File: src/rtl/bomb_pkg.sv
// Shared types and helpers for the bomb countdown timer: state encoding,
// BCD digit widths, the M:ST time payload and digit saturation.
package bomb_pkg;

    localparam int unsigned MIN_W          = 4;
    localparam int unsigned SEC_T_W        = 3;
    localparam int unsigned SEC_O_W        = 4;
    localparam int unsigned MS_PER_SEC_DEF = 1000;

    typedef enum logic [2:0] {
        ST_IDLE    = 3'd0,
        ST_RUN     = 3'd1,
        ST_PAUSE   = 3'd2,
        ST_DEFUSED = 3'd3,
        ST_BOOM    = 3'd4
    } state_t;

    typedef struct packed {
        logic [MIN_W-1:0]   min;
        logic [SEC_T_W-1:0] sec_t;
        logic [SEC_O_W-1:0] sec_o;
    } bcd_time_t;

    // Clamp out-of-range digits to the largest legal BCD value of each position.
    function automatic bcd_time_t sat_time(input logic [MIN_W-1:0]   m,
                                           input logic [SEC_T_W-1:0] st,
                                           input logic [SEC_O_W-1:0] so);
        bcd_time_t t;
        t.min   = (m  > MIN_W'(9))   ? MIN_W'(9)   : m;
        t.sec_t = (st > SEC_T_W'(5)) ? SEC_T_W'(5) : st;
        t.sec_o = (so > SEC_O_W'(9)) ? SEC_O_W'(9) : so;
        return t;
    endfunction

    // True for 0:01 .. 0:10.
    function automatic logic is_low(input bcd_time_t t);
        return (t.min == '0) &&
               (((t.sec_t == '0) && (t.sec_o != '0)) ||
                ((t.sec_t == SEC_T_W'(1)) && (t.sec_o == '0)));
    endfunction

endpackage

File: src/rtl/bomb_bcd_dec.sv
// Combinational M:ST decrement by 1 s, 10 s or 11 s with BCD borrow;
// results below 0:00 saturate to 0:00, and zero flags a 0:00 result.
module bomb_bcd_dec
    import bomb_pkg::*;
(
    input  bcd_time_t cur,
    input  logic      sub_one,
    input  logic      sub_ten,
    output bcd_time_t nxt,
    output logic      zero
);

    logic [SEC_O_W-1:0] so_dec;
    logic               borrow;
    logic [1:0]         tens;
    logic               underflow;

    always_comb begin
        so_dec    = cur.sec_o;
        borrow    = 1'b0;
        tens      = 2'd0;
        underflow = 1'b0;
        nxt       = cur;

        if (sub_one) begin
            if (cur.sec_o != '0) begin
                so_dec = cur.sec_o - SEC_O_W'(1);
            end else begin
                so_dec = SEC_O_W'(9);
                borrow = 1'b1;
            end
        end

        // Tens to remove: the explicit 10 s penalty plus any borrow from the ones digit.
        tens      = 2'(sub_ten) + 2'(borrow);
        nxt.sec_o = so_dec;

        if (4'(cur.sec_t) >= 4'(tens)) begin
            nxt.sec_t = cur.sec_t - SEC_T_W'(tens);
        end else if (cur.min != '0) begin
            nxt.min   = cur.min - MIN_W'(1);
            nxt.sec_t = SEC_T_W'(4'(cur.sec_t) + 4'd6 - 4'(tens));
        end else begin
            underflow = 1'b1;
        end

        if (underflow) begin
            nxt = '0;
        end

        zero = (nxt == '0);
    end

endmodule

File: src/rtl/bomb_countdown.sv
// Bomb countdown timer: M:ST BCD countdown clocked by 1 ms ticks, with pause,
// defuse, load and an optional wrong-wire penalty enabled by BOMB_PENALTY_EN.
module bomb_countdown
    import bomb_pkg::*;
#(
    parameter int unsigned        MS_PER_SEC = MS_PER_SEC_DEF,
    parameter logic [MIN_W-1:0]   INIT_MIN   = 4'd5,
    parameter logic [SEC_T_W-1:0] INIT_SEC_T = 3'd0,
    parameter logic [SEC_O_W-1:0] INIT_SEC_O = 4'd0
) (
    input  logic               clk,
    input  logic               rst,
    input  logic               ms_tick,
    input  logic               start,
    input  logic               pause,
    input  logic               defuse,
    input  logic               strike,
    input  logic               load_en,
    input  logic [MIN_W-1:0]   load_min,
    input  logic [SEC_T_W-1:0] load_sec_t,
    input  logic [SEC_O_W-1:0] load_sec_o,
    output logic [MIN_W-1:0]   min_o,
    output logic [SEC_T_W-1:0] sec_t_o,
    output logic [SEC_O_W-1:0] sec_o_o,
    output logic               sec_pulse,
    output logic               running,
    output logic               exploded,
    output logic               defused_ok,
    output logic               low_time
);

    localparam int unsigned     MS_W      = (MS_PER_SEC > 1) ? $clog2(MS_PER_SEC) : 1;
    localparam logic [MS_W-1:0] MS_LAST   = MS_W'(MS_PER_SEC - 1);
    localparam bcd_time_t       INIT_TIME = sat_time(INIT_MIN, INIT_SEC_T, INIT_SEC_O);
    localparam logic            INIT_LOW  = is_low(INIT_TIME);

    state_t          state;
    logic [MS_W-1:0] ms_cnt;
    bcd_time_t       cur;
    bcd_time_t       load_time;
    bcd_time_t       dec_time;
    logic            active;
    logic            rollover;
    logic            penalty;
    logic            dec_req;
    logic            dec_zero;

    assign load_time = sat_time(load_min, load_sec_t, load_sec_o);
    assign active    = (state == ST_RUN) || (state == ST_PAUSE);
    assign rollover  = (state == ST_RUN) && ms_tick && (ms_cnt == MS_LAST);

`ifdef BOMB_PENALTY_EN
    assign penalty = active && strike;
`else
    logic unused_strike;
    assign unused_strike = strike;
    assign penalty       = 1'b0;
`endif

    assign dec_req = rollover || penalty;

    bomb_bcd_dec u_dec (
        .cur     (cur),
        .sub_one (rollover),
        .sub_ten (penalty),
        .nxt     (dec_time),
        .zero    (dec_zero)
    );

    // Control FSM with registered flags, digits and pulse.
    always_ff @(posedge clk or negedge rst) begin
        if (!rst) begin
            state      <= ST_IDLE;
            ms_cnt     <= '0;
            cur        <= INIT_TIME;
            sec_pulse  <= 1'b0;
            running    <= 1'b0;
            exploded   <= 1'b0;
            defused_ok <= 1'b0;
            low_time   <= INIT_LOW;
        end else begin
            sec_pulse <= 1'b0;
            unique case (state)
                ST_IDLE: begin
                    if (load_en) begin
                        cur      <= load_time;
                        low_time <= is_low(load_time);
                    end else if (start && (cur != '0)) begin
                        state   <= ST_RUN;
                        ms_cnt  <= '0;
                        running <= 1'b1;
                    end
                end

                ST_RUN, ST_PAUSE: begin
                    if (defuse) begin
                        state      <= ST_DEFUSED;
                        running    <= 1'b0;
                        defused_ok <= 1'b1;
                    end else begin
                        if ((state == ST_RUN) && ms_tick) begin
                            ms_cnt <= rollover ? '0 : ms_cnt + MS_W'(1);
                        end
                        if (dec_req) begin
                            cur       <= dec_time;
                            low_time  <= is_low(dec_time);
                            sec_pulse <= rollover;
                        end
                        // Reaching 0:00 wins over a same-cycle pause toggle.
                        if (dec_req && dec_zero) begin
                            state    <= ST_BOOM;
                            running  <= 1'b0;
                            exploded <= 1'b1;
                        end else if (pause) begin
                            state <= (state == ST_RUN) ? ST_PAUSE : ST_RUN;
                        end
                    end
                end

                default: begin
                    if (load_en) begin
                        state      <= ST_IDLE;
                        cur        <= load_time;
                        low_time   <= is_low(load_time);
                        exploded   <= 1'b0;
                        defused_ok <= 1'b0;
                    end
                end
            endcase
        end
    end

    assign min_o   = cur.min;
    assign sec_t_o = cur.sec_t;
    assign sec_o_o = cur.sec_o;

endmodule

File: config.mk
export PLATFORM = ihp-sg13g2
export DESIGN_NAME = bomb_countdown
export DESIGN_NICKNAME = d
export VERILOG_FILES = /design/src/rtl/bomb_pkg.sv /design/src/rtl/bomb_bcd_dec.sv /design/src/rtl/bomb_countdown.sv
export SDC_FILE = /design/constraint.sdc
export NUM_CORES = 1
export LEC_CHECK = 0
export BUFFER_PORTS_ARGS = -buffer_cell sg13g2_buf_2
export CAP_MARGIN = 20
export CORE_MARGIN = 24
export CORE_UTILIZATION = 53
export CTS_CLUSTER_DIAMETER = 60
export DETAILED_ROUTE_END_ITERATION = 10
export PLACE_DENSITY = 0.78
export SKIP_CTS_REPAIR_TIMING = 1
export SLEW_MARGIN = 5
export SYNTH_ARGS = -nofsm -noshare
export SYNTH_HDL_FRONTEND = slang
export SYNTH_HIERARCHICAL = 1
export SYNTH_SLANG_ARGS = --single-unit
File: constraint.sdc
create_clock -name clk -period 1.93 [get_ports clk]
set_clock_uncertainty 0.15 [all_clocks]
set_input_delay 0.0965 -clock clk [delete_from_list [all_inputs] [get_ports clk]]
set_output_delay 0.0965 -clock clk [all_outputs]
set_load 0.03 [all_outputs]
==> results of run 1 <==
==> logic make-up (layout without fill, tap and decap cells) <==
kind of cell / Yosys count / count (layout)
buf+inv: 24 / 134
mux: 22 / 22
other cells: 1 / 5
compound gates: 51 / 51
flops: 29 / 29
xor+xnor: 7 / 7
simple gates: 138 / 138
==> synth_stat cells, drive strengths merged (4+ instances only) <==
library cell	count	area share (%)
o21ai	33	7.5
dfrbpq	29	36
nor2	24	4.5
mux2	22	10
nand2b	19	4.5
nand3	19	4.3
nand2	16	2.9
inv	15	2.0
a21oi	12	3.0
and2	12	2.7
nor2b	10	2.4
nor4	10	3.3
buf	9	4.7
nand4	9	2.5
nor3	6	1.4
xnor2	6	2.2
and3	4	1.3
==> routing by layer <==
| layer | wire length [um] | up-vias |
|---|---|---|
| Metal1 | - | 1204 |
| Metal2 | 4500 | 1010 |
| Metal3 | 3540 | 65 |
| Metal4 | 353 | 0 |
| Metal5 | 0 | - |
==> state kept, by name, indices dropped and copies added (netlist names) <==
| name | cells |
|---|---|
| sec_pulse | 1 |
| sec_o_o | 4 |
| ms_cnt | 10 |
| sec_t_o | 3 |
| low_time | 1 |
| exploded | 1 |
| state | 3 |
| min_o | 4 |
| running | 1 |
| defused_ok | 1 |
==> final timing paths <==
kind / start / end / slack, ps / depth (start not counted)
setup / recovery: ms_cnt[9]$_DFFE_PN0P_ / low_time$_DFFE_PN0P_ / -150 / 13
hold / removal: load_sec_o[2] / sec_o_o[2]$_DFFE_PN0P_ / 40 / 4
setup reg to reg: ms_cnt[9]$_DFFE_PN0P_ / low_time$_DFFE_PN0P_ / -150 / 13
hold reg to reg: running$_DFFE_PN0P_ / running$_DFFE_PN0P_ / 150 / 2
max in group asynchronous: rst / running$_DFFE_PN0P_ / 820 / 4
min in group asynchronous: rst / sec_t_o[2]$_DFFE_PN0P_ / 300 / 2
==> worst min-delay path, cell delays in order <==
cell	delay, ps
buf_2	70
nand2b_1	40
o21ai_1	60
mux2_1	110
==> cell usage in the layout, fill, tap and decap left out, types with 3 or more instances in the layout <==
master	n
buf_1	68
buf_2	36
o21ai_1	33
dfrbpq_1	24
mux2_1	22
nor2_1	21
nand3_1	19
inv_1	18
nand2b_1	18
nand2_1	14
nand4_1	9
a21oi_1	9
buf_4	9
nor2b_1	8
and2_1	8
xnor2_1	6
nor4_2	5
nor4_1	5
nor3_1	5
dfrbpq_2	5
tielo	5
and2_2	4
and3_1	4
a21oi_2	3
nor2_2	3
dlygate4sd3_1	3
==> where the power goes <==
part | switching [mW] | internal, mW | total, mW
Sequential | 0.120 | 1.06 | 1.18
Combinational | 0.893 | 0.724 | 1.62
Clock | 0.158 | 0.192 | 0.351
==> area by class of cell <==
cell class / count / area share, %
multi-input cells: 218 / 48.0
clock inverters: 3 / 0.331
tie cells: 5 / 0.736
clock buffers: 12 / 3.09
repair buffers: 104 / 17.2
inverters: 15 / 1.66
flip-flops and latches: 29 / 29.0
==> results.sh, run 1 <==
export IMPL_setup_viol=6
export IMPL_grt_use_metal3_pct=9.77
export IMPL_power_density_nw_per_um2=638
export IMPL_cts_htree_levels=3
export IMPL_grt_use_metal2_pct=17.6
export IMPL_antenna_cells=0
export IMPL_grt_pass1_wl_um=13600
export IMPL_status="complete, but fails checks"
export IMPL_design_area_um2=4930
export IMPL_avgRoutedWirePerCell_um=21.7
export IMPL_synth_xor_area_share_pct=2.54
export IMPL_leakage_nw=164
export IMPL_whs_ps=36.5
export IMPL_required_ps=1890
export IMPL_post_place_ws_ps=-163
export IMPL_start_util_pct=55.6
export IMPL_synth_comb_area_leader="simple AND/OR/NAND/NOR gates"
export IMPL_max_freq_mhz=480
export IMPL_cts_tree="built"
export IMPL_io_pins=35
export IMPL_syn2layout_area_growth_pct=23.4
export IMPL_seqCellArea_um2=1430
export IMPL_max_cap_violations=0
export IMPL_vias_per_cell=5.90
export IMPL_crit_buf_inv=1
export IMPL_utilization_pct=68.6
export IMPL_ys_ff_latch=29
export IMPL_arrival_ps=2040
export IMPL_clock_root_buffer="buf_4"
export IMPL_grt_ovfl_total=0
export IMPL_critPathMaxStageDelay_ps=190
export IMPL_clk_latency_ps=220
export IMPL_dr_pass1_iters=4
export IMPL_post_route_min_period_ps=2080
export IMPL_grt_busiest_layer="Metal2"
export IMPL_path_cells="nand4_1 -> nor4_2 -> and2_2 -> nor2b_2 -> nand4_1 -> nand3_1 -> buf_1 -> nor2b_1 -> mux2_1 -> nor4_2 -> nand3_1 -> o21ai_1 -> mux2_1"
export IMPL_synth_warnings=4
export IMPL_synth_mux_area_share_pct=10.0
export IMPL_final_layout_size_suffix_gt1_share_pct=18.9
export IMPL_final_cells=386
export IMPL_fanout_violations=0
export IMPL_antenna_found_initial=0
export IMPL_synth_ff_type="dfrbpq_1"
export IMPL_placed_cells=363
export IMPL_grt_max_degree=9
export IMPL_tns_ps=-589
export IMPL_report_final_slew_viol_count=0
export IMPL_grt_pass1_vias=2270
export IMPL_path_class="register to register"
export IMPL_core_um2=7190
export IMPL_num_tap_cells=0
export IMPL_clk_pin_slew_ps=40
export IMPL_start_kind="register"
export IMPL_multi_input_area_um2=2360
export IMPL_p_total_mw=3.14
export IMPL_drt_wl_total_um=8390
export IMPL_drc=0
export IMPL_num_rows=22
export IMPL_post_dp_hpwl_um=6640
export IMPL_irDropWorstVdd_mv=5.24
export IMPL_end_kind="register"
export IMPL_design_die_area_um2=18200
export IMPL_cts_buffers=9
export IMPL_min_path_type="primary input to register"
export IMPL_io_buffers=33
export IMPL_yosys_area_share_simple_pct=32.5
export IMPL_syn_area_um2=3990
export IMPL_numClockSinks=29
export IMPL_clk_path_buf_depth=2
export IMPL_die_h_um=135
export IMPL_drtIter0Drc=159
export IMPL_synth_compound_area_share_pct=12.4
export IMPL_netlist_cell_type_count=38
export IMPL_relSlewSlack_pct=90.4
export IMPL_rsz0062_at_grt="true"
export IMPL_setup_ws_ps=-152
export IMPL_critPathMaxFanout=4
export IMPL_syn_area_per_cell_um2=14.7
export IMPL_die_x_um=135
export IMPL_fill_cells=385
export IMPL_hold_viol=0
export IMPL_synth_yosys_seq_area_share_pct=35.6
export IMPL_ant_nets=0
export IMPL_num_vias=2279
export IMPL_violations="negative setup slack"
export IMPL_globalRouteTotalUtil_pct=6.62
export IMPL_placed_cell_area_um2=4620
export IMPL_gp_congestion=0.492
export IMPL_crit_family="simple AND/OR/NAND/NOR gates"
export IMPL_cp_slowest_cell="dfrbpq_2"
export IMPL_metal4_usage_pct=0
export IMPL_final_nets=401
export IMPL_worstMarginPinSlew_ps=241
export IMPL_finalCritPeriodShare_pct=108
export IMPL_synthCells=272
Power figures use the tool's default switching activity.
==> run 2: changes to the inputs <==
- BUFFER_PORTS_ARGS: -buffer_cell sg13g2_buf_2 -> not set
- CORE_UTILIZATION: 53 -> 64
- DONT_BUFFER_PORTS: not set -> 1
- PLACE_DENSITY: 0.78 -> 0.82
- clock period: 1.93 -> 2.38 ns (I/O delays scaled with it)
==> results.sh, run 2 (synthesis results as in run 1) <==
export IMPL_cts_tree="built"
export IMPL_antenna_found_initial=0
export IMPL_final_nets=349
export IMPL_clock_root_buffer="buf_4"
export IMPL_min_path_type="primary input to register"
export IMPL_core_um2=5950
export IMPL_layout_common_cells="40 x buf_1, 33 x o21ai_1, 22 x mux2_1, 22 x nor2_1, 21 x dfrbpq_1"
export IMPL_numClockSinks=29
export IMPL_dr_pass1_iters=4
export IMPL_leakage_nw=117
export IMPL_syn2layout_area_growth_pct=12.8
export IMPL_metal4_usage_pct=0.117
export IMPL_post_route_min_period_ps=2280
export IMPL_critPathMaxFanout=4
export IMPL_clk_pin_slew_ps=40
export IMPL_post_place_ws_ps=48.8
export IMPL_design_die_area_um2=16100
export IMPL_cts_htree_levels=3
export IMPL_fanout_violations=1
export IMPL_post_dp_hpwl_um=5730
export IMPL_path_cells="nand4_1 -> nor4_1 -> and2_1 -> nor2b_2 -> nand4_1 -> nand3_1 -> mux2_1 -> nor4_2 -> nand3_1 -> o21ai_1 -> o21ai_1 -> mux2_1"
export IMPL_grt_ovfl_total=0
export IMPL_hold_viol=0
export IMPL_irDropWorstVdd_mv=7.70
export IMPL_power_density_nw_per_um2=529
export IMPL_max_freq_mhz=439
export IMPL_globalRouteTotalUtil_pct=6.68
export IMPL_report_final_slew_viol_count=0
export IMPL_arrival_ps=2230
export IMPL_cp_slowest_cell="dfrbpq_2"
export IMPL_path_class="register to register"
export IMPL_worstMarginPinSlew_ps=802
export IMPL_ant_nets=0
export IMPL_end_kind="register"
export IMPL_num_tap_cells=0
export IMPL_drtIter0Drc=142
export IMPL_grt_use_metal2_pct=17.0
export IMPL_cts_buffers=9
export IMPL_required_ps=2330
export IMPL_grt_use_metal3_pct=10.4
export IMPL_critPathMaxStageDelay_ps=200
export IMPL_crit_buf_inv=0
export IMPL_final_layout_size_suffix_gt1_share_pct=9.06
export IMPL_crit_family="simple AND/OR/NAND/NOR gates"
export IMPL_grt_pass1_wl_um=12000
export IMPL_num_vias=2163
export IMPL_drt_wl_total_um=8090
export IMPL_rsz0062_at_grt="true"
export IMPL_placed_cell_area_um2=3990
export IMPL_regMostFlops="ms_cnt"
export IMPL_fill_cells=263
export IMPL_io_pins=35
export IMPL_grt_max_degree=30
export IMPL_max_cap_violations=0
export IMPL_finalCritPeriodShare_pct=95.7
export IMPL_io_buffers=0
export IMPL_largest_reg_flops=10
export IMPL_drc=0
export IMPL_avgRoutedWirePerCell_um=24.4
export IMPL_die_h_um=127
export IMPL_p_total_mw=2.38
export IMPL_setup_viol=0
export IMPL_whs_ps=9.01
export IMPL_antenna_cells=0
export IMPL_utilization_pct=75.7
export IMPL_grt_pass1_vias=1996
export IMPL_start_kind="register"
export IMPL_status="complete, but fails checks"
export IMPL_grt_busiest_layer="Metal2"
export IMPL_design_area_um2=4500
export IMPL_die_x_um=127
export IMPL_relSlewSlack_pct=68.0
export IMPL_setup_ws_ps=101
export IMPL_violations="max-fanout violations"
export IMPL_gp_congestion=0.495
export IMPL_final_common_cell="buf_1"
export IMPL_clk_path_buf_depth=2
export IMPL_clk_latency_ps=220
export IMPL_vias_per_cell=6.53
export IMPL_num_rows=20
export IMPL_start_util_pct=67.1
## run 2: cell count changes in the layout (fill, tap and decap cells not counted), moves of 3 or more
cell	change
buf_2	-36
buf_1	-28
dlygate4sd3_1	+9
and2_1	+4
and2_2	-4
dfrbpq_1	-3
dfrbpq_2	+3
## run 2: worst paths after layout
path                                       start                endpoint  slack (ps)  cells after the start
min in group asynchronous                    rst    min_o[3]$_DFFE_PN0P_         940                      1
hold reg to reg            ms_cnt[8]$_DFFE_PN0P_   ms_cnt[8]$_DFFE_PN0P_         180                      2
setup reg to reg           ms_cnt[6]$_DFFE_PN0P_    state[1]$_DFFE_PN0P_         100                     12
hold / removal                     load_sec_o[3]  sec_o_o[2]$_DFFE_PN0P_           9                      3
setup / recovery           ms_cnt[6]$_DFFE_PN0P_    state[1]$_DFFE_PN0P_         100                     12
max in group asynchronous                    rst  sec_o_o[0]$_DFFE_PN0P_        1100                      1
## run 2: power by group
part | switching [mW] | internal [mW]
registers | 0.124 | 0.858
logic | 0.654 | 0.483
clock network | 0.124 | 0.142
## run 2: worst reg2reg max path: stages (launching register included)
cell      delay [ps]
dfrbpq_2         200
nand4_1          140
nor4_1           160
and2_1           140
nor2b_2          120
nand4_1          120
nand3_1          130
mux2_1           190
nor4_2           200
nand3_1          150
o21ai_1          150
o21ai_1          150
mux2_1           170
## run 2: cell type report
cell class	instances	area, um2	area share [%]
tie cells	5	36.3	0.806
multi-input cells	218	2320	51.5
flip-flops and latches	29	1440	31.9
clock buffers	9	131	2.90
repair buffers	52	486	10.8
clock inverters	3	16.3	0.363
inverters	15	81.6	1.81
## run 2: per-layer routing
layer   wire length (um)  share of wire (%)  vias up
Metal1                 -                  -     1093
Metal4               375                4.6        0
Metal3              3540                 44       68
Metal5                 0                  0        -
Metal2              4170                 52     1002
## run 2: stage by stage
stage,TNS (ps),instances
6_report,0,331
5_1_grt,-61.6,331
4_1_cts,0,300
3_5_place_dp,0,288
3_3_place_gp,0,288
2_1_floorplan,0,276
==> run 3: changes to the inputs <==
- GPL_ROUTABILITY_DRIVEN: not set -> 0
- clock period: 2.38 -> 2.3 ns (I/O delays scaled with it)
==> results.sh, run 3 (synthesis results as in run 1) <==
export IMPL_status="complete, but fails checks"
export IMPL_violations="negative hold slack, max-fanout violations, negative setup slack"
export IMPL_design_area_um2=4540
export IMPL_whs_ps=-15.2
export IMPL_report_final_slew_viol_count=0
export IMPL_num_rows=20
export IMPL_core_um2=5950
export IMPL_worstMarginPinSlew_ps=811
export IMPL_relSlewSlack_pct=67.7
export IMPL_max_freq_mhz=433
export IMPL_finalCritPeriodShare_pct=100
export IMPL_setup_viol=2
export IMPL_design_die_area_um2=16100
export IMPL_min_path_type="primary input to register"
export IMPL_critPathMaxFanout=3
export IMPL_utilization_pct=76.3
export IMPL_placed_cell_area_um2=4000
export IMPL_post_dp_hpwl_um=5770
export IMPL_globalRouteTotalUtil_pct=6.56
export IMPL_netSwitchingFraction_pct=38.0
export IMPL_numClockSinks=29
export IMPL_start_util_pct=67.1
export IMPL_regMostFlops="ms_cnt"
export IMPL_max_cap_violations=0
export IMPL_ant_nets=0
export IMPL_grt_ovfl_total=0
export IMPL_num_vias=2192
export IMPL_fanout_violations=1
export IMPL_cts_tree="built"
export IMPL_io_buffers=0
export IMPL_io_pins=35
export IMPL_rsz0062_at_grt="true"
export IMPL_vias_per_cell=6.58
export IMPL_path_class="register to register"
export IMPL_power_density_nw_per_um2=542
export IMPL_syn2layout_area_growth_pct=13.6
export IMPL_clk_path_buf_depth=2
export IMPL_clock_root_buffer="buf_4"
export IMPL_clock_power_share_pct=11.4
export IMPL_die_h_um=127
export IMPL_grt_pass1_wl_um=11700
export IMPL_grt_max_degree=30
export IMPL_grt_busiest_layer="Metal2"
export IMPL_clk_pin_slew_ps=40
export IMPL_pwr_share_comb_pct=46.8
export IMPL_final_layout_size_suffix_gt1_share_pct=9.61
export IMPL_start_kind="register"
export IMPL_avgRoutedWirePerCell_um=24.9
export IMPL_num_tap_cells=0
export IMPL_hold_viol=1
export IMPL_end_kind="register"
export IMPL_drtIter0Drc=190
export IMPL_arrival_ps=2260
export IMPL_die_x_um=127
export IMPL_switchingPower_mw=0.933
export IMPL_setup_ws_ps=-7.16
export IMPL_leakage_nw=118
export IMPL_clk_latency_ps=220
export IMPL_dr_pass1_iters=4
export IMPL_tns_ps=-10.4
export IMPL_antenna_found_initial=0
export IMPL_grt_use_metal3_pct=10.6
export IMPL_grt_use_metal2_pct=16.3
export IMPL_final_nets=351
export IMPL_irDropWorstVdd_mv=9.15
export IMPL_cts_buffers=9
export IMPL_required_ps=2250
export IMPL_p_total_mw=2.46
export IMPL_largest_reg_flops=10
export IMPL_drt_wl_total_um=8280
export IMPL_metal4_usage_pct=0
export IMPL_p_int_mw=1.53
export IMPL_drc=0
export IMPL_cts_htree_levels=3
export IMPL_seqPwrFrac_pct=41.8
export IMPL_antenna_cells=0
export IMPL_final_common_cell="buf_1"
export IMPL_layout_common_cells="40 x buf_1, 33 x o21ai_1, 22 x mux2_1, 22 x nor2_1, 21 x dfrbpq_1"
export IMPL_grt_pass1_vias=1974
export IMPL_post_route_min_period_ps=2310
==> run 3: changes by cell type in the layout (fill, tap and decap cells not counted), sizes merged <==
cell	change
buf	+1
dlygate4sd3	+1
==> run 3: power groups by stage <==
| stage | Combinational, mW | Sequential [mW] | Clock (mW) |
|---|---|---|---|
| 2_1_floorplan | 0.899 | 1.06 | 0 |
| 3_3_place_gp | 1.05 | 1.03 | 0 |
| 3_5_place_dp | 1.07 | 1.04 | 0 |
| 4_1_cts | 1.09 | 1.03 | 0.283 |
| 5_1_grt | 1.25 | 1.04 | 0.312 |
| 6_report | 1.15 | 1.03 | 0.280 |
==> run 3: worst max-delay path: stages (launching register included) <==
cell	delay [ps]
dfrbpq_2	200
nand3_1	140
nor4_2	150
and2_1	130
nor2b_2	130
nand4_1	120
nand3_1	110
mux2_1	200
nor4_2	210
nand3_1	170
o21ai_1	180
o21ai_1	140
mux2_1	150
==> run 3: final cells by class <==
cell class | instances | area [um2]
clock inverters | 3 | 16.3
repair buffers | 54 | 512
clock buffers | 9 | 131
inverters | 15 | 81.6
tie cells | 5 | 36.3
flip-flops and latches | 29 | 1440
fillers | 258 | 1410
multi-input cells | 218 | 2330
==> run 3: final timing paths <==
check,depth (start not counted),startpoint,slack (ps),to
max,12,ms_cnt[2]$_DFFE_PN0P_,-7,state[0]$_DFFE_PN0P_
min,4,ms_tick,-20,ms_cnt[0]$_DFFE_PN0P_
max reg2reg,12,ms_cnt[2]$_DFFE_PN0P_,-7,state[0]$_DFFE_PN0P_
min reg2reg,1,min_o[0]$_DFFE_PN1P_,190,min_o[0]$_DFFE_PN1P_
max in group asynchronous,1,rst,1020,sec_o_o[0]$_DFFE_PN0P_
min in group asynchronous,1,rst,940,min_o[0]$_DFFE_PN1P_
==> run 3: through the flow <==
stage | hold slack, ps | std cells | worst slack [ps]
2_1_floorplan | 38.8 | 276 | 186
3_3_place_gp | 46.2 | 289 | 100
3_5_place_dp | 53.2 | 289 | 43.8
4_1_cts | -179 | 301 | 4.34
5_1_grt | 3.01 | 333 | -187
6_report | -15.2 | 333 | -7.16
==> run 3: layer usage <==
metal   share of wire (%)  wire length [um]
Metal5                  0                 0
Metal3                 44              3620
Metal2                 50              4120
Metal4                6.5               539
